File: config.mk
export PLATFORM = ihp-sg13g2
export DESIGN_NAME = seg7_scan_decoder
export DESIGN_NICKNAME = d
export VERILOG_FILES = /design/src/rtl/seg7_scan_decoder.sv
export SDC_FILE = /design/constraint.sdc
export NUM_CORES = 1
export LEC_CHECK = 0
export ABC_AREA = 0
export BUFFER_PORTS_ARGS = -buffer_cell sg13g2_buf_2
export CAP_MARGIN = 20
export CELL_PAD_IN_SITES_DETAIL_PLACEMENT = 1
export CELL_PAD_IN_SITES_GLOBAL_PLACEMENT = 1
export CORE_ASPECT_RATIO = 0.75
export CORE_MARGIN = 24
export CORE_UTILIZATION = 40
export DETAILED_ROUTE_END_ITERATION = 16
export GPL_ROUTABILITY_DRIVEN = 0
export PLACE_DENSITY = 0.72
export RECOVER_POWER = 25
export REMOVE_ABC_BUFFERS = 1
export SLEW_MARGIN = 25
export SYNTH_ARGS = -nofsm -noshare
export SYNTH_HDL_FRONTEND = slang
export SYNTH_SLANG_ARGS = --single-unit
File: constraint.sdc
create_clock -name clk -period 4.3 [get_ports clk]
set_clock_uncertainty 0.05 [all_clocks]
set_input_delay 0.86 -clock clk [delete_from_list [all_inputs] [get_ports clk]]
set_output_delay 0.86 -clock clk [all_outputs]
set_load 0.02 [all_outputs]
File: src/rtl/seg7_scan_decoder.sv
// seg7_scan_decoder: recovers per-digit BCD values from a time-multiplexed 7-segment bus.
// Optional macro SEG7_HEX_DECODE_EN: also accept the A-F hex glyphs as legal digits.
module seg7_scan_decoder #(
   parameter int NUM_DIGITS    = 4,
   parameter int STABLE_CYCLES = 4
) (
   input  logic                                                 clk,
   input  logic                                                 rst_n,
   input  logic [6:0]                                           seg,
   input  logic [NUM_DIGITS-1:0]                                digit_en,
   output logic [4*NUM_DIGITS-1:0]                              digits,
   output logic [NUM_DIGITS-1:0]                                digit_valid,
   output logic                                                 upd_valid,
   output logic [((NUM_DIGITS > 1) ? $clog2(NUM_DIGITS) : 1)-1:0] upd_idx,
   output logic [3:0]                                           upd_bcd,
   output logic                                                 err_pulse,
   output logic                                                 frame_done
);

   localparam int IW = (NUM_DIGITS > 1) ? $clog2(NUM_DIGITS) : 1;
   localparam int CW = $clog2(STABLE_CYCLES + 1);
   localparam logic [CW-1:0] CNT_MAX = CW'(STABLE_CYCLES);
   localparam logic [NUM_DIGITS-1:0] ALL_SEEN = '1;

   logic [6:0]            seg_q, seg_p;
   logic [NUM_DIGITS-1:0] en_q, en_p;
   logic [CW-1:0]         cnt, cnt_next;
   logic [NUM_DIGITS-1:0] seen, seen_next;
   logic                  en_onehot, changed, commit;
   logic [IW-1:0]         idx;
   logic                  dec_legal, dec_blank;
   logic [3:0]            dec_val;

   // One-hot check and strobe encoding; idx is only meaningful when en_onehot is set.
   always_comb begin
      int hits;
      hits = 0;
      idx  = '0;
      for (int i = 0; i < NUM_DIGITS; i++) begin
         if (en_q[i]) begin
            hits = hits + 1;
            idx  = IW'(i);
         end
      end
      en_onehot = (hits == 1);
   end

   always_comb begin
      changed = ({seg_q, en_q} != {seg_p, en_p});
      if (!en_onehot)
         cnt_next = '0;
      else if (changed)
         cnt_next = CW'(1);
      else if (cnt == CNT_MAX)
         cnt_next = cnt;
      else
         cnt_next = cnt + CW'(1);
      commit    = en_onehot && (cnt_next == CNT_MAX) && (cnt != CNT_MAX);
      seen_next = seen | en_q;
   end

   always_comb begin
      dec_legal = 1'b1;
      dec_blank = 1'b0;
      dec_val   = 4'd0;
      case (seg_q)
         7'b1111110: dec_val = 4'd0;
         7'b0110000: dec_val = 4'd1;
         7'b1101101: dec_val = 4'd2;
         7'b1111001: dec_val = 4'd3;
         7'b0110011: dec_val = 4'd4;
         7'b1011011: dec_val = 4'd5;
         7'b1011111: dec_val = 4'd6;
         7'b1110000: dec_val = 4'd7;
         7'b1111111: dec_val = 4'd8;
         7'b1111011: dec_val = 4'd9;
`ifdef SEG7_HEX_DECODE_EN
         7'b1110111: dec_val = 4'd10;
         7'b0011111: dec_val = 4'd11;
         7'b1001110: dec_val = 4'd12;
         7'b0111101: dec_val = 4'd13;
         7'b1001111: dec_val = 4'd14;
         7'b1000111: dec_val = 4'd15;
`endif
         7'b0000000: begin
            dec_legal = 1'b0;
            dec_blank = 1'b1;
         end
         default:    dec_legal = 1'b0;
      endcase
   end

   // Pulses default low each cycle; a commit also folds the digit into the frame mask.
   always_ff @(posedge clk) begin
      if (!rst_n) begin
         seg_q       <= '0;
         en_q        <= '0;
         seg_p       <= '0;
         en_p        <= '0;
         cnt         <= '0;
         seen        <= '0;
         digits      <= '0;
         digit_valid <= '0;
         upd_valid   <= 1'b0;
         upd_idx     <= '0;
         upd_bcd     <= 4'd0;
         err_pulse   <= 1'b0;
         frame_done  <= 1'b0;
      end else begin
         seg_q      <= seg;
         en_q       <= digit_en;
         seg_p      <= seg_q;
         en_p       <= en_q;
         cnt        <= cnt_next;
         upd_valid  <= 1'b0;
         err_pulse  <= 1'b0;
         frame_done <= 1'b0;
         if (commit) begin
            upd_idx   <= idx;
            upd_bcd   <= dec_legal ? dec_val : 4'd0;
            upd_valid <= dec_legal;
            err_pulse <= !dec_legal && !dec_blank;
            for (int i = 0; i < NUM_DIGITS; i++) begin
               if (en_q[i]) begin
                  digit_valid[i] <= dec_legal;
                  if (dec_legal)
                     digits[4*i +: 4] <= dec_val;
               end
            end
            if (seen_next == ALL_SEEN) begin
               frame_done <= 1'b1;
               seen       <= '0;
            end else begin
               seen <= seen_next;
            end
         end
      end
   end

endmodule

==> results of run 1 <==
## cell usage after synthesis
master and number:
sg13g2_a21o_1 1, sg13g2_and2_1 41, sg13g2_nor3_1 10, sg13g2_nand2_1 11, sg13g2_nor2b_1 5, sg13g2_xor2_1 3
sg13g2_and3_1 1, sg13g2_nand3b_1 3, sg13g2_or3_1 1, sg13g2_nand3_1 17, sg13g2_a21oi_1 12, sg13g2_or4_1 2
sg13g2_or2_1 1, sg13g2_nand2b_1 5, sg13g2_mux2_1 15, sg13g2_a221oi_1 1, sg13g2_nand4_1 5, sg13g2_xnor2_1 12
sg13g2_buf_2 1, sg13g2_buf_1 5, sg13g2_inv_1 12, sg13g2_buf_8 9, sg13g2_tiehi 1, sg13g2_nor3_2 1
sg13g2_nor2_1 18, sg13g2_o21ai_1 12, sg13g2_nor4_1 3, sg13g2_and4_1 1, sg13g2_dfrbpq_1 58
## registers in the layout, indices dropped and copies added (netlist names)
name	count
digits	16
seg_p	7
seg_q	7
digit_valid	4
en_p	4
en_q	4
seen	4
upd_bcd	4
cnt	3
upd_idx	2
err_pulse	1
frame_done	1
upd_valid	1
## logic make-up (layout without fill, tap and decap cells)
logic type	Yosys count	after routing	share of synthesized area
muxes	15	15	0.0540
buffers and inverters	27	93	0.0640
DFF	58	58	0.563
xor gates and xnor gates	15	15	0.0432
other	1	58	0.00144
and+or+nand+nor	125	125	0.226
AOI/OAI and AO/OA	26	26	0.0486
## power by group through the flow
stage	registers, mW	clock network [mW]	logic, mW
after floorplan	0.753	0	0.0234
after global routing	0.747	0.480	0.0478
after detailed placement	0.753	0	0.0412
final	0.746	0.443	0.0413
after CTS	0.746	0.454	0.0415
after global placement	0.753	0	0.0401
## cell type report
class                      instances  area [sq um]
inverter                          12          65.3
timing repair buffer              58           494
sequential                        58          2840
fill                             857          6140
tie                               58           421
clock inverter                     6          32.7
clock buffer                      17           392
multi-input combinational        181          1870
## critical path: cells and delay by family (launching register included)
kind          cells  cell delay [ps]
xor+xnor          1              140
buf+inv           1              200
flops             1              260
mux               1              190
simple gates      4             1130
## how the worst max path moves through the flow
stage | depth (start not counted) | to
final | 7 | digits[4]
after global routing | 7 | digits[4]
after CTS | 7 | digits[4]
after detailed placement | 7 | digits[4]
after global placement | 6 | digits[13]
after floorplan | 6 | digits[11]
## cells in the final DEF, fill, tap and decap left out, types with 12 or more instances in the layout
master / netlist / layout
sg13g2_nand3_1: 17 / 17
sg13g2_buf_8: 9 / 16
sg13g2_buf_2: 1 / 40
sg13g2_inv_1: 12 / 18
sg13g2_mux2_1: 15 / 15
sg13g2_xnor2_1: 12 / 12
sg13g2_o21ai_1: 12 / 12
sg13g2_tiehi: 1 / 58
sg13g2_and2_1: 41 / 41
sg13g2_a21oi_1: 12 / 12
sg13g2_dfrbpq_1: 58 / 58
sg13g2_nor2_1: 18 / 18
sg13g2_buf_1: 5 / 18
## metal layers
| metal | vias up | global-route usage | share of wire | wire length [um] |
|---|---|---|---|---|
| Metal1 | 1121 | - | - | - |
| Metal2 | 885 | 0.131 | 0.52 | 4920 |
| Metal3 | 22 | 0.0914 | 0.47 | 4490 |
| Metal4 | 0 | 0 | 0.015 | 141 |
| Metal5 | - | 0 | 0 | 0 |
==> report_table.html, run 1 <==
<table>
<tr><th>Metric</th><th>Value</th></tr>
<tr><th colspan="2">STA</th></tr>
<tr><td>Crit path setup slack, layout</td><td>roughly 2200 ps</td></tr>
<tr><td>Finish-stage setup viols</td><td>0</td></tr>
<tr><td>Post-route minimum period</td><td>2090 ps</td></tr>
<tr><td>Slew at the pin closest to its max-slew limit</td><td>a little over 500 ps</td></tr>
<tr><td>Max_slew headroom</td><td>0.799</td></tr>
<tr><td>Fin Hold WS</td><td>247 ps</td></tr>
<tr><td>Maximum achievable frequency</td><td>478 MHz</td></tr>
<tr><td>Final hold vios</td><td>0</td></tr>
<tr><td>Part of the cycle the worst path needs</td><td>0.487</td></tr>
<tr><td>Sum Neg Setup Slack</td><td>0 ps</td></tr>
<tr><td>Setup repair after global routing missed its margin</td><td>false</td></tr>
<tr><td>Number of max-fanout violations in the final report</td><td>1</td></tr>
<tr><td>Final slew viol count</td><td>0</td></tr>
<tr><th colspan="2">Clock tree</th></tr>
<tr><td>Hold-fix buffers at CTS</td><td>0</td></tr>
<tr><td>Clock tree from TritonCTS</td><td>built</td></tr>
<tr><td>Root cell of the clock tree</td><td>sg13g2_buf_4</td></tr>
<tr><td>Postcts setup bufs</td><td>0</td></tr>
<tr><td>Bufs on Longest Clock Path</td><td>2</td></tr>
<tr><td>Htree depth</td><td>4</td></tr>
<tr><td>Clock latency on the worst-skew pair</td><td>approximately 330 ps</td></tr>
<tr><td>Total number of clock tree sinks</td><td>58</td></tr>
<tr><td>CTS Buf Count</td><td>17</td></tr>
<tr><td>Gates resized, CTS repair</td><td>0</td></tr>
<tr><td>Clock transition time at the flip-flop clock pins of the worst setup and hold paths</td><td>30 ps</td></tr>
<tr><th colspan="2">Detailed routing</th></tr>
<tr><td>Drt first pass iters</td><td>4</td></tr>
<tr><td>Post-route ant nets</td><td>0</td></tr>
<tr><td>Routed wirelength normalized by instance count</td><td>around 24 um</td></tr>
<tr><td>Via count</td><td>between 2000 and 2500</td></tr>
<tr><td>Post-detailed-routing wire length</td><td>between 9000 and 10000 um</td></tr>
<tr><td>Number of DRC violations after detailed routing</td><td>0</td></tr>
<tr><td>DR iter-0 viols</td><td>65</td></tr>
<tr><td>Via count normalized by instance count</td><td>5.20</td></tr>
<tr><th colspan="2">Finish</th></tr>
<tr><td>N_diodes</td><td>0</td></tr>
<tr><td>Post-layout nets</td><td>399</td></tr>
<tr><td>Final design area excluding fillers</td><td>6110 sq um</td></tr>
<tr><td>Area delta synth-&gt;final</td><td>21.2%</td></tr>
<tr><td>Finished Layout Cells</td><td>390</td></tr>
<tr><td>Util after Layout</td><td>0.499</td></tr>
<tr><td>Ratio of cells with drive above 1 in the final layout</td><td>0.146</td></tr>
<tr><th colspan="2">Worst setup path</th></tr>
<tr><td>Stage delay of the slowest cell on the critical path</td><td>410 ps</td></tr>
<tr><td>Critical Setup Path Class</td><td>register to register</td></tr>
<tr><td>Critical path cell sequence</td><td>xnor2_1, nand4_1, nor3_1, and3_1, buf_1, nand3_1, mux2_1</td></tr>
<tr><td>Sort of element at the start of the critical path</td><td>register</td></tr>
<tr><td>Worst reg2reg endpoint</td><td>digits[4]</td></tr>
<tr><td>Element type at the critical path end</td><td>register</td></tr>
<tr><td>Data arrival at the endpoint of the critical path</td><td>between 2000 and 2500 ps</td></tr>
<tr><td>CP Data Required Time</td><td>~4500 ps</td></tr>
<tr><td>Worst R2R Path Depth</td><td>7</td></tr>
<tr><td>Cell with the biggest individual delay on the critical path</td><td>sg13g2_nor3_1</td></tr>
<tr><td>Slack of the worst reg-to-reg path</td><td>2210 ps</td></tr>
<tr><td>Start of the worst register-to-register path</td><td>en_q[3]</td></tr>
<tr><td>Launching instance or port of the critical path</td><td>en_q[3]</td></tr>
<tr><td>Largest fanout on the critical path</td><td>8</td></tr>
<tr><th colspan="2">Global routing</th></tr>
<tr><td>First-pass GRT wire length</td><td>15500 um</td></tr>
<tr><td>Number of antenna violations at the first check in global routing</td><td>0</td></tr>
<tr><td>Combined global-route utilization of all metal layers</td><td>0.0547</td></tr>
<tr><td>GRT overflow</td><td>0</td></tr>
<tr><td>Largest net degree at the start of global routing</td><td>17</td></tr>
<tr><td>Number of global-route vias before repair</td><td>2311</td></tr>
<tr><th colspan="2">Synthesis</th></tr>
<tr><td>Sequential fraction of the synthesis area</td><td>0.563</td></tr>
<tr><td>Leading post-synthesis cells by cell area</td><td>sg13g2_dfrbpq_1 (56%), sg13g2_and2_1 (7.4%), sg13g2_mux2_1 (5.4%)</td></tr>
<tr><td>Mapped Cells</td><td>267</td></tr>
<tr><td>Share of the synthesized area in the top cell type</td><td>0.563</td></tr>
<tr><td>Count of different cell masters after synthesis</td><td>29</td></tr>
<tr><td>Cell taking the most area after synthesis</td><td>sg13g2_dfrbpq_1</td></tr>
<tr><td>Number of synthesized register bits</td><td>58</td></tr>
<tr><td>Cell area after technology mapping</td><td>5040 sq um</td></tr>
<tr><td>Synth Area per Inst</td><td>18.9 sq um</td></tr>
<tr><td>Warnings, synthesis</td><td>1</td></tr>
<tr><th colspan="2">Worst hold path</th></tr>
<tr><td>Source of the worst hold timing path</td><td>seen[0]</td></tr>
<tr><td>Endpoint of the worst hold path</td><td>seen[0]</td></tr>
<tr><td>Type of the tightest min-delay check</td><td>register to register</td></tr>
<tr><td>Worst hold path stage count</td><td>2</td></tr>
<tr><th colspan="2">Place</th></tr>
<tr><td>Cell Area, Placed</td><td>between 5000 and 6000 sq um</td></tr>
<tr><td>IO Port Bufs</td><td>41</td></tr>
<tr><td>DP Wirelength</td><td>7470 um</td></tr>
<tr><td>Placed Cells incl. Taps</td><td>367</td></tr>
<tr><td>Pre-CTS setup slack</td><td>around 2400 ps</td></tr>
<tr><th colspan="2">Power</th></tr>
<tr><td>Power density over cell area</td><td>201 nW/um^2</td></tr>
<tr><td>Overall power consumption</td><td>between 1 and 1.5 mW</td></tr>
<tr><td>Net switching power figure</td><td>190 uW</td></tr>
<tr><td>Reg power frac</td><td>0.607</td></tr>
<tr><td>Total internal power</td><td>1.04 mW</td></tr>
<tr><td>Leakage power total</td><td>373 nW</td></tr>
<tr><td>Combinational power share</td><td>0.034</td></tr>
<tr><td>Fraction of power consumed by the clock network</td><td>0.360</td></tr>
<tr><td>Worst vdd ir</td><td>between 1.5 and 2 mV</td></tr>
<tr><td>Switching fraction of total power</td><td>0.155</td></tr>
<tr><th colspan="2">Die</th></tr>
<tr><td>Number of cell rows</td><td>25</td></tr>
<tr><td>Top-level I/O count</td><td>between 40 and 50</td></tr>
<tr><td>Die W</td><td>178 um</td></tr>
<tr><td>Starting density of the core</td><td>0.412</td></tr>
<tr><td>Area enclosed by the die boundary</td><td>25800 sq um</td></tr>
<tr><td>Floorplan core area</td><td>12200 sq um</td></tr>
<tr><td>Vertical die dimension</td><td>roughly 150 um</td></tr>
<tr><td>Inserted tap cell count</td><td>0</td></tr>
<tr><th colspan="2">Run status</th></tr>
<tr><td>Violated checks</td><td>fanout limit</td></tr>
<tr><td>Outcome</td><td>finished with violations</td></tr>
<tr><th colspan="2">Job</th></tr>
<tr><td>Max-Cap Viols</td><td>0</td></tr>
</table>
(Power assumes the default switching activity.)
==> run 2: changes to the inputs <==
Settings changed: PLACE_DENSITY 0.72 to 0.75.
Clock period 4.3 ns to 1.68 ns, I/O delays scaled along.
==> run 2 against run 1 <==
Against the previous run: the flow still finishes with violations (fanout limit); count of clock-buffer cells in the layout unchanged; cell count increased by 1.8%; register-to-register slack got worse by 2100 ps; sequential share of layout area decreased by 0.55 points; maximum frequency increased by 36%; non-clock buffer count increased by 7; sequential power increased to 2.6 times the previous value; first-iteration DRC count decreased by 9.2%; power increased to 2.6 times the previous value; combinational power increased to 2.6 times the previous value; die area unchanged; sequential cell count unchanged; critical path type unchanged; highest routed layer unchanged.
==> report_table.html, run 2 (same netlist as run 1, synthesis figures left out) <==
<table>
<tr><th>Metric</th><th>Value</th></tr>
<tr><th colspan="2">STA</th></tr>
<tr><td>Finish-stage setup viols</td><td>0 (unchanged)</td></tr>
<tr><td>Fin Hold WS</td><td>103 ps (was 247 ps)</td></tr>
<tr><td>Sum Neg Setup Slack</td><td>0 ps (unchanged)</td></tr>
<tr><td>Number of max-fanout violations in the final report</td><td>1 (unchanged)</td></tr>
<tr><td>Part of the cycle the worst path needs</td><td>0.915 (was 0.487)</td></tr>
<tr><td>Post-route minimum period</td><td>1540 ps (was 2090 ps)</td></tr>
<tr><td>Slew at the pin closest to its max-slew limit</td><td>325 ps (was 503 ps)</td></tr>
<tr><td>Final hold vios</td><td>0 (unchanged)</td></tr>
<tr><td>Maximum achievable frequency</td><td>651 MHz (was 478 MHz)</td></tr>
<tr><td>Final slew viol count</td><td>0 (unchanged)</td></tr>
<tr><td>Max_slew headroom</td><td>0.870 (was 0.799)</td></tr>
<tr><th colspan="2">Global routing</th></tr>
<tr><td>First-pass GRT wire length</td><td>14700 um (was 15500 um)</td></tr>
<tr><td>Number of antenna violations at the first check in global routing</td><td>0 (unchanged)</td></tr>
<tr><td>Combined global-route utilization of all metal layers</td><td>0.0517 (was 0.0547)</td></tr>
<tr><td>GRT overflow</td><td>0 (unchanged)</td></tr>
<tr><td>Number of global-route vias before repair</td><td>2239 (was 2311)</td></tr>
<tr><td>Largest net degree at the start of global routing</td><td>17 (unchanged)</td></tr>
<tr><th colspan="2">Detailed routing</th></tr>
<tr><td>Metal2 Wirelength</td><td>5070 um (was 4920 um)</td></tr>
<tr><td>Number of DRC violations after detailed routing</td><td>0 (unchanged)</td></tr>
<tr><td>Drt first pass iters</td><td>4 (unchanged)</td></tr>
<tr><td>Post-detailed-routing wire length</td><td>9420 um (was 9550 um)</td></tr>
<tr><td>Via count</td><td>2025 (was 2028)</td></tr>
<tr><td>Via count normalized by instance count</td><td>5.10 (was 5.20)</td></tr>
<tr><td>Detailed-routed wire length on Metal4</td><td>81 um (was 141 um)</td></tr>
<tr><td>Post-route ant nets</td><td>0 (unchanged)</td></tr>
<tr><td>DR iter-0 viols</td><td>59 (was 65)</td></tr>
<tr><td>Routed wirelength normalized by instance count</td><td>23.7 um (was 24.5 um)</td></tr>
<tr><td>Routed length on Metal3</td><td>4270 um (was 4490 um)</td></tr>
<tr><th colspan="2">Worst setup path</th></tr>
<tr><td>Element type at the critical path end</td><td>register (unchanged)</td></tr>
<tr><td>CP Depth</td><td>7 (unchanged)</td></tr>
<tr><td>Worst R2R Path Depth</td><td>7 (unchanged)</td></tr>
<tr><td>Start of the worst register-to-register path</td><td>en_q[0] (was en_q[3])</td></tr>
<tr><td>Stage delay of the slowest cell on the critical path</td><td>280 ps (was 410 ps)</td></tr>
<tr><td>Bufs and invs on worst path</td><td>1 (unchanged)</td></tr>
<tr><td>Cell with the biggest individual delay on the critical path</td><td>sg13g2_dfrbpq_1 (was sg13g2_nor3_1)</td></tr>
<tr><td>Slack of the worst reg-to-reg path</td><td>140 ps (was 2210 ps)</td></tr>
<tr><td>CP Data Required Time</td><td>1830 ps (was 4460 ps)</td></tr>
<tr><td>Sort of element at the start of the critical path</td><td>register (unchanged)</td></tr>
<tr><td>Critical path cell sequence</td><td>xnor2_1, nand3_1, nor3_2, buf_1, nand4_1, nor2b_1, nor3_1 (was xnor2_1, nand4_1, nor3_1, and3_1, buf_1, nand3_1, mux2_1)</td></tr>
<tr><td>Data arrival at the endpoint of the critical path</td><td>1690 ps (was 2260 ps)</td></tr>
<tr><td>Worst reg2reg endpoint</td><td>digit_valid[2] (was digits[4])</td></tr>
<tr><td>Largest fanout on the critical path</td><td>7 (was 8)</td></tr>
<tr><td>Launching instance or port of the critical path</td><td>en_q[0] (was en_q[3])</td></tr>
<tr><td>CP Capture Point</td><td>digit_valid[2] (was digits[4])</td></tr>
<tr><td>Kind of cell adding the most delay to the critical path</td><td>simple AND/OR/NAND/NOR gates (unchanged)</td></tr>
<tr><td>Critical Setup Path Class</td><td>register to register (unchanged)</td></tr>
<tr><th colspan="2">Die</th></tr>
<tr><td>Inserted tap cell count</td><td>0 (unchanged)</td></tr>
<tr><td>Top-level I/O count</td><td>42 (unchanged)</td></tr>
<tr><td>Number of cell rows</td><td>25 (unchanged)</td></tr>
<tr><td>Vertical die dimension</td><td>145 um (unchanged)</td></tr>
<tr><td>Starting density of the core</td><td>0.412 (unchanged)</td></tr>
<tr><td>Floorplan core area</td><td>12200 sq um (unchanged)</td></tr>
<tr><td>Die W</td><td>178 um (unchanged)</td></tr>
<tr><td>Area enclosed by the die boundary</td><td>25800 sq um (unchanged)</td></tr>
<tr><th colspan="2">Run status</th></tr>
<tr><td>Violated checks</td><td>fanout limit (unchanged)</td></tr>
<tr><td>Outcome</td><td>finished with violations (unchanged)</td></tr>
<tr><th colspan="2">Finish</th></tr>
<tr><td>N_diodes</td><td>0 (unchanged)</td></tr>
<tr><td>Post-layout nets</td><td>406 (was 399)</td></tr>
<tr><td>Commonest non-fill, non-tap cells in the layout</td><td>sg13g2_dfrbpq_1 (58), sg13g2_tiehi (58), sg13g2_and2_1 (41) (unchanged)</td></tr>
<tr><td>Largest registers in the final layout</td><td>digits x16, seg_p x7, seg_q x7 (unchanged)</td></tr>
<tr><td>Filler instances</td><td>840 (was 857)</td></tr>
<tr><td>Number of flip-flops under the largest register name</td><td>16 (unchanged)</td></tr>
<tr><td>Area delta synth-&gt;final</td><td>22.6% (was 21.2%)</td></tr>
<tr><td>Util after Layout</td><td>0.505 (was 0.499)</td></tr>
<tr><td>Ratio of cells with drive above 1 in the final layout</td><td>0.151 (was 0.146)</td></tr>
<tr><td>Register with the most flip-flops</td><td>digits (unchanged)</td></tr>
<tr><th colspan="2">Power</th></tr>
<tr><td>Worst vdd ir</td><td>8.02 mV (was 1.54 mV)</td></tr>
<tr><td>Leakage power total</td><td>373 nW (about the same)</td></tr>
<tr><td>Power density over cell area</td><td>509 nW/um^2 (was 201 nW/um^2)</td></tr>
<tr><th colspan="2">Clock tree</th></tr>
<tr><td>Total number of clock tree sinks</td><td>58 (unchanged)</td></tr>
<tr><td>Bufs on Longest Clock Path</td><td>2 (unchanged)</td></tr>
<tr><td>Clock tree from TritonCTS</td><td>built (unchanged)</td></tr>
<tr><td>Gates resized, CTS repair</td><td>0 (unchanged)</td></tr>
<tr><td>CTS Buf Count</td><td>17 (unchanged)</td></tr>
<tr><td>Htree depth</td><td>4 (unchanged)</td></tr>
<tr><td>Clock transition time at the flip-flop clock pins of the worst setup and hold paths</td><td>30 ps (about the same)</td></tr>
<tr><td>Clock latency on the worst-skew pair</td><td>330 ps (about the same)</td></tr>
<tr><td>Root cell of the clock tree</td><td>sg13g2_buf_4 (unchanged)</td></tr>
<tr><th colspan="2">Worst hold path</th></tr>
<tr><td>Type of the tightest min-delay check</td><td>input pin to register (was register to register)</td></tr>
<tr><th colspan="2">Job</th></tr>
<tr><td>Max-Cap Viols</td><td>0 (unchanged)</td></tr>
<tr><th colspan="2">Place</th></tr>
<tr><td>DP Wirelength</td><td>7390 um (was 7470 um)</td></tr>
<tr><td>IO Port Bufs</td><td>41 (unchanged)</td></tr>
</table>
run 2: cell count changes in the layout (fill, tap and decap cells not counted), sizes merged:
cell / before / now
buf: 75 / 82
run 2: worst min-delay path by stage:
stage / start / endpoint / slack (ps) / cells past startpoint
finish: seg[5] / seg_q[5] / 100 / 2
global route: seg[2] / seg_q[2] / 60 / 2
CTS: seg[5] / seg_q[5] / 90 / 2
detailed placement: seen[0] / seen[0] / 240 / 2
global placement: digit_valid[3] / digit_valid[3] / 230 / 2
floorplan: seen[2] / seen[2] / 220 / 2
run 2: repair_timing:
item / 4_1_cts / 5_1_grt
setup buffers: 0 / 2
endpoints found under the setup margin: 0 / 6
hold buffers: 0 / 0
run 2: area by class of cell:
class                      count  area (sq um)  share of cell area
tie                           58           421              0.0681
sequential                    58          2840               0.460
timing repair buffer          65           559              0.0904
clock inverter                 6          32.7             0.00528
multi-input combinational    181          1870               0.303
inverter                      12          65.3              0.0106
clock buffer                  17           392              0.0634
run 2: power breakdown:
group / total, mW / internal, mW / switching, mW
Sequential: 1.91 / 1.89 / 0.0149
Clock: 1.13 / 0.727 / 0.405
Combinational: 0.109 / 0.0399 / 0.0691
Total: 3.15 / 2.66 / 0.489
run 2: through the flow:
step / total power, mW / instances / cell area [sq um] / setup slack (ps)
global route: 3.26 / 397 / 6180 / -5.73
detailed placement: 2.03 / 372 / 5730 / 116
global placement: 2.03 / 372 / 5730 / 153
CTS: 3.18 / 395 / 6160 / 103
floorplan: 1.99 / 309 / 5200 / 153
finish: 3.15 / 397 / 6180 / 143
run 2: per-layer routing:
metal | global-route usage | vias up | part of all wire
Metal1 | - | 1137 | -
Metal4 | 0 | 0 | 0.0086
Metal2 | 0.125 | 872 | 0.54
Metal5 | 0 | - | 0
Metal3 | 0.0857 | 16 | 0.45
==> run 3: changes to the inputs <==
Settings changed: CTS_BUF_LIST from default to sg13g2_buf_16.
==> run 3 against run 2 <==
Against the previous run: the run still ends with fanout limit unresolved; utilization is 3.0 points higher; first-iteration DRC count increased by 58%; maximum frequency decreased by 1.1%; via count barely moved; sequential share of layout area decreased by 2.6 points; register-to-register slack lost 20 ps; global-route usage unchanged; die area unchanged; critical endpoint unchanged.
==> report_table.html, run 3 (same netlist as run 1, synthesis figures left out) <==
<table>
<tr><th>Metric</th><th>Value</th></tr>
<tr><th colspan="2">STA</th></tr>
<tr><td>Number of max-fanout violations in the final report</td><td>1 (unchanged)</td></tr>
<tr><td>Part of the cycle the worst path needs</td><td>0.925 (was 0.915)</td></tr>
<tr><td>Maximum achievable frequency</td><td>644 MHz (was 651 MHz)</td></tr>
<tr><td>Final hold vios</td><td>0 (unchanged)</td></tr>
<tr><td>Sum Neg Setup Slack</td><td>0 ps (unchanged)</td></tr>
<tr><td>Slew at the pin closest to its max-slew limit</td><td>323 ps (was 325 ps)</td></tr>
<tr><td>Fin Hold WS</td><td>230 ps (was 103 ps)</td></tr>
<tr><td>Setup repair after global routing missed its margin</td><td>false</td></tr>
<tr><td>Max_slew headroom</td><td>0.871 (was 0.870)</td></tr>
<tr><td>Finish-stage setup viols</td><td>0 (unchanged)</td></tr>
<tr><td>Final slew viol count</td><td>0 (unchanged)</td></tr>
<tr><td>Post-route minimum period</td><td>1550 ps (was 1540 ps)</td></tr>
<tr><th colspan="2">Detailed routing</th></tr>
<tr><td>DR iter-0 viols</td><td>93 (was 59)</td></tr>
<tr><td>Via count</td><td>2023 (was 2025)</td></tr>
<tr><td>Number of DRC violations after detailed routing</td><td>0 (unchanged)</td></tr>
<tr><td>Drt first pass iters</td><td>4 (unchanged)</td></tr>
<tr><td>Routed wirelength normalized by instance count</td><td>23.8 um (was 23.7 um)</td></tr>
<tr><td>Post-route ant nets</td><td>0 (unchanged)</td></tr>
<tr><td>Post-detailed-routing wire length</td><td>9440 um (was 9420 um)</td></tr>
<tr><td>Via count normalized by instance count</td><td>5.10 (about the same)</td></tr>
<tr><th colspan="2">Global routing</th></tr>
<tr><td>Most Used Layer, Global Route</td><td>Metal2 (unchanged)</td></tr>
<tr><td>Largest net degree at the start of global routing</td><td>17 (unchanged)</td></tr>
<tr><td>Metal4 Resource Use GR</td><td>0.000690 (was 0)</td></tr>
<tr><td>First-pass GRT wire length</td><td>14700 um (unchanged)</td></tr>
<tr><td>Combined global-route utilization of all metal layers</td><td>0.0517 (unchanged)</td></tr>
<tr><td>Number of global-route vias before repair</td><td>2250 (was 2239)</td></tr>
<tr><td>Global Route Metal2 Usage</td><td>0.123 (was 0.125)</td></tr>
<tr><td>Number of antenna violations at the first check in global routing</td><td>0 (unchanged)</td></tr>
<tr><td>GRT overflow</td><td>0 (unchanged)</td></tr>
<tr><td>Metal3 track utilization from global routing</td><td>0.0867 (was 0.0857)</td></tr>
<tr><th colspan="2">Clock tree</th></tr>
<tr><td>Htree depth</td><td>4 (unchanged)</td></tr>
<tr><td>Root cell of the clock tree</td><td>sg13g2_buf_16 (was sg13g2_buf_4)</td></tr>
<tr><td>Clock tree from TritonCTS</td><td>built (unchanged)</td></tr>
<tr><td>CTS Buf Count</td><td>17 (unchanged)</td></tr>
<tr><td>Bufs on Longest Clock Path</td><td>2 (unchanged)</td></tr>
<tr><td>Total number of clock tree sinks</td><td>58 (unchanged)</td></tr>
<tr><td>Hold-fix buffers at CTS</td><td>0 (unchanged)</td></tr>
<tr><td>Clock latency on the worst-skew pair</td><td>210 ps (was 330 ps)</td></tr>
<tr><td>Clock transition time at the flip-flop clock pins of the worst setup and hold paths</td><td>20 ps (was 30 ps)</td></tr>
<tr><th colspan="2">Finish</th></tr>
<tr><td>Area delta synth-&gt;final</td><td>30.0% (was 22.6%)</td></tr>
<tr><td>Commonest non-fill, non-tap cells in the layout</td><td>sg13g2_dfrbpq_1 (58), sg13g2_tiehi (58), sg13g2_and2_1 (41) (unchanged)</td></tr>
<tr><td>Number of flip-flops under the largest register name</td><td>16 (unchanged)</td></tr>
<tr><td>Combined area of the multi-input logic cells</td><td>1870 sq um (unchanged)</td></tr>
<tr><td>Filler instances</td><td>812 (was 840)</td></tr>
<tr><td>Largest registers in the final layout</td><td>digits x16, seg_p x7, seg_q x7 (unchanged)</td></tr>
<tr><td>N_diodes</td><td>0 (unchanged)</td></tr>
<tr><td>Area of all sequential standard cells</td><td>2840 sq um (unchanged)</td></tr>
<tr><td>Post-layout nets</td><td>406 (unchanged)</td></tr>
<tr><td>Register with the most flip-flops</td><td>digits (unchanged)</td></tr>
<tr><td>Util after Layout</td><td>0.535 (was 0.505)</td></tr>
<tr><td>Ratio of cells with drive above 1 in the final layout</td><td>0.141 (was 0.151)</td></tr>
<tr><th colspan="2">Power</th></tr>
<tr><td>Overall power consumption</td><td>4.01 mW (was 3.15 mW)</td></tr>
<tr><td>Leakage power total</td><td>361 nW (was 373 nW)</td></tr>
<tr><td>Worst vdd ir</td><td>7.89 mV (was 8.02 mV)</td></tr>
<tr><td>Power density over cell area</td><td>611 nW/um^2 (was 509 nW/um^2)</td></tr>
<tr><th colspan="2">Job</th></tr>
<tr><td>Max-Cap Viols</td><td>0 (unchanged)</td></tr>
<tr><th colspan="2">Die</th></tr>
<tr><td>Inserted tap cell count</td><td>0 (unchanged)</td></tr>
<tr><td>Number of cell rows</td><td>25 (unchanged)</td></tr>
<tr><td>Die W</td><td>178 um (unchanged)</td></tr>
<tr><td>Starting density of the core</td><td>0.412 (unchanged)</td></tr>
<tr><td>Area enclosed by the die boundary</td><td>25800 sq um (unchanged)</td></tr>
<tr><td>Vertical die dimension</td><td>145 um (unchanged)</td></tr>
<tr><td>Top-level I/O count</td><td>42 (unchanged)</td></tr>
<tr><td>Floorplan core area</td><td>12200 sq um (unchanged)</td></tr>
<tr><th colspan="2">Worst setup path</th></tr>
<tr><td>Cell with the biggest individual delay on the critical path</td><td>sg13g2_dfrbpq_1 (unchanged)</td></tr>
<tr><td>Sort of element at the start of the critical path</td><td>register (unchanged)</td></tr>
<tr><td>CP Data Required Time</td><td>1710 ps (was 1830 ps)</td></tr>
<tr><td>Bufs and invs on worst path</td><td>1 (unchanged)</td></tr>
<tr><td>Kind of cell adding the most delay to the critical path</td><td>simple AND/OR/NAND/NOR gates (unchanged)</td></tr>
<tr><td>Largest fanout on the critical path</td><td>7 (unchanged)</td></tr>
<tr><td>Data arrival at the endpoint of the critical path</td><td>1580 ps (was 1690 ps)</td></tr>
<tr><td>Stage delay of the slowest cell on the critical path</td><td>280 ps (about the same)</td></tr>
<tr><td>CP Depth</td><td>7 (unchanged)</td></tr>
<tr><td>Element type at the critical path end</td><td>register (unchanged)</td></tr>
<tr><td>Worst R2R Path Depth</td><td>7 (unchanged)</td></tr>
<tr><td>Critical path cell sequence</td><td>xnor2_1, nand3_1, nor3_2, buf_1, nand4_1, nor2b_1, nor3_1 (unchanged)</td></tr>
<tr><td>Critical Setup Path Class</td><td>register to register (unchanged)</td></tr>
<tr><th colspan="2">Run status</th></tr>
<tr><td>Outcome</td><td>finished with violations (unchanged)</td></tr>
<tr><td>Violated checks</td><td>fanout limit (unchanged)</td></tr>
<tr><th colspan="2">Place</th></tr>
<tr><td>IO Port Bufs</td><td>41 (unchanged)</td></tr>
<tr><td>DP Wirelength</td><td>7390 um (unchanged)</td></tr>
<tr><th colspan="2">Worst hold path</th></tr>
<tr><td>Type of the tightest min-delay check</td><td>input pin to register (unchanged)</td></tr>
<tr><td>Worst hold path stage count</td><td>2 (unchanged)</td></tr>
</table>
run 3: cell types whose count changed in the layout (fill, tap and decap cells not counted):
| cell | change |
|---|---|
| sg13g2_buf_1 | +4 |
| sg13g2_buf_16 | +17 |
| sg13g2_buf_4 | -1 |
| sg13g2_buf_2 | -4 |
| sg13g2_buf_8 | -16 |
run 3: worst paths after layout:
| kind | start | end | slack (ps) |
|---|---|---|---|
| min reg2reg | seen[0] | seen[0] | 240 |
| min | digit_en[1] | en_q[1] | 230 |
| max reg2reg | en_q[0] | digit_valid[2] | 130 |
| max | en_q[0] | digit_valid[2] | 130 |
run 3: per-layer routing:
layer	up-vias	routed length, um
Metal1	1136	-
Metal3	12	4290
Metal5	-	0
Metal4	0	57
Metal2	875	5090
run 3: stage by stage:
step	std cells	cell area (sq um)	worst slack (ps)
3_3_place_gp	372	5730	153
4_1_cts	395	6540	92.6
5_1_grt	397	6560	6.65
2_1_floorplan	309	5200	153
6_report	397	6560	127
3_5_place_dp	372	5730	116
run 3: repair_timing:
| item | 4_1_cts | 5_1_grt |
|---|---|---|
| endpoints found under the setup margin | 0 | 4 |
| setup buffers | 0 | 2 |
| endpoints found under the hold margin | 0 | 0 |
| resized for setup | 0 | 0 |
run 3: layout make-up:
| class | count | area share |
|---|---|---|
| Clock inverter | 6 | 0.00498 |
| Inverter | 12 | 0.00996 |
| Multi-Input combinational cell | 181 | 0.286 |
| Sequential cell | 58 | 0.433 |
| Timing Repair Buffer | 65 | 0.0841 |
| Tie cell | 58 | 0.0642 |
| Clock buffer | 17 | 0.118 |
run 3: where the power goes:
part | total, mW | switching [mW] | internal, mW
Combinational | 0.109 | 0.0690 | 0.0399
Clock | 1.98 | 0.518 | 1.47
Sequential | 1.91 | 0.0149 | 1.90
Total | 4.01 | 0.602 | 3.40
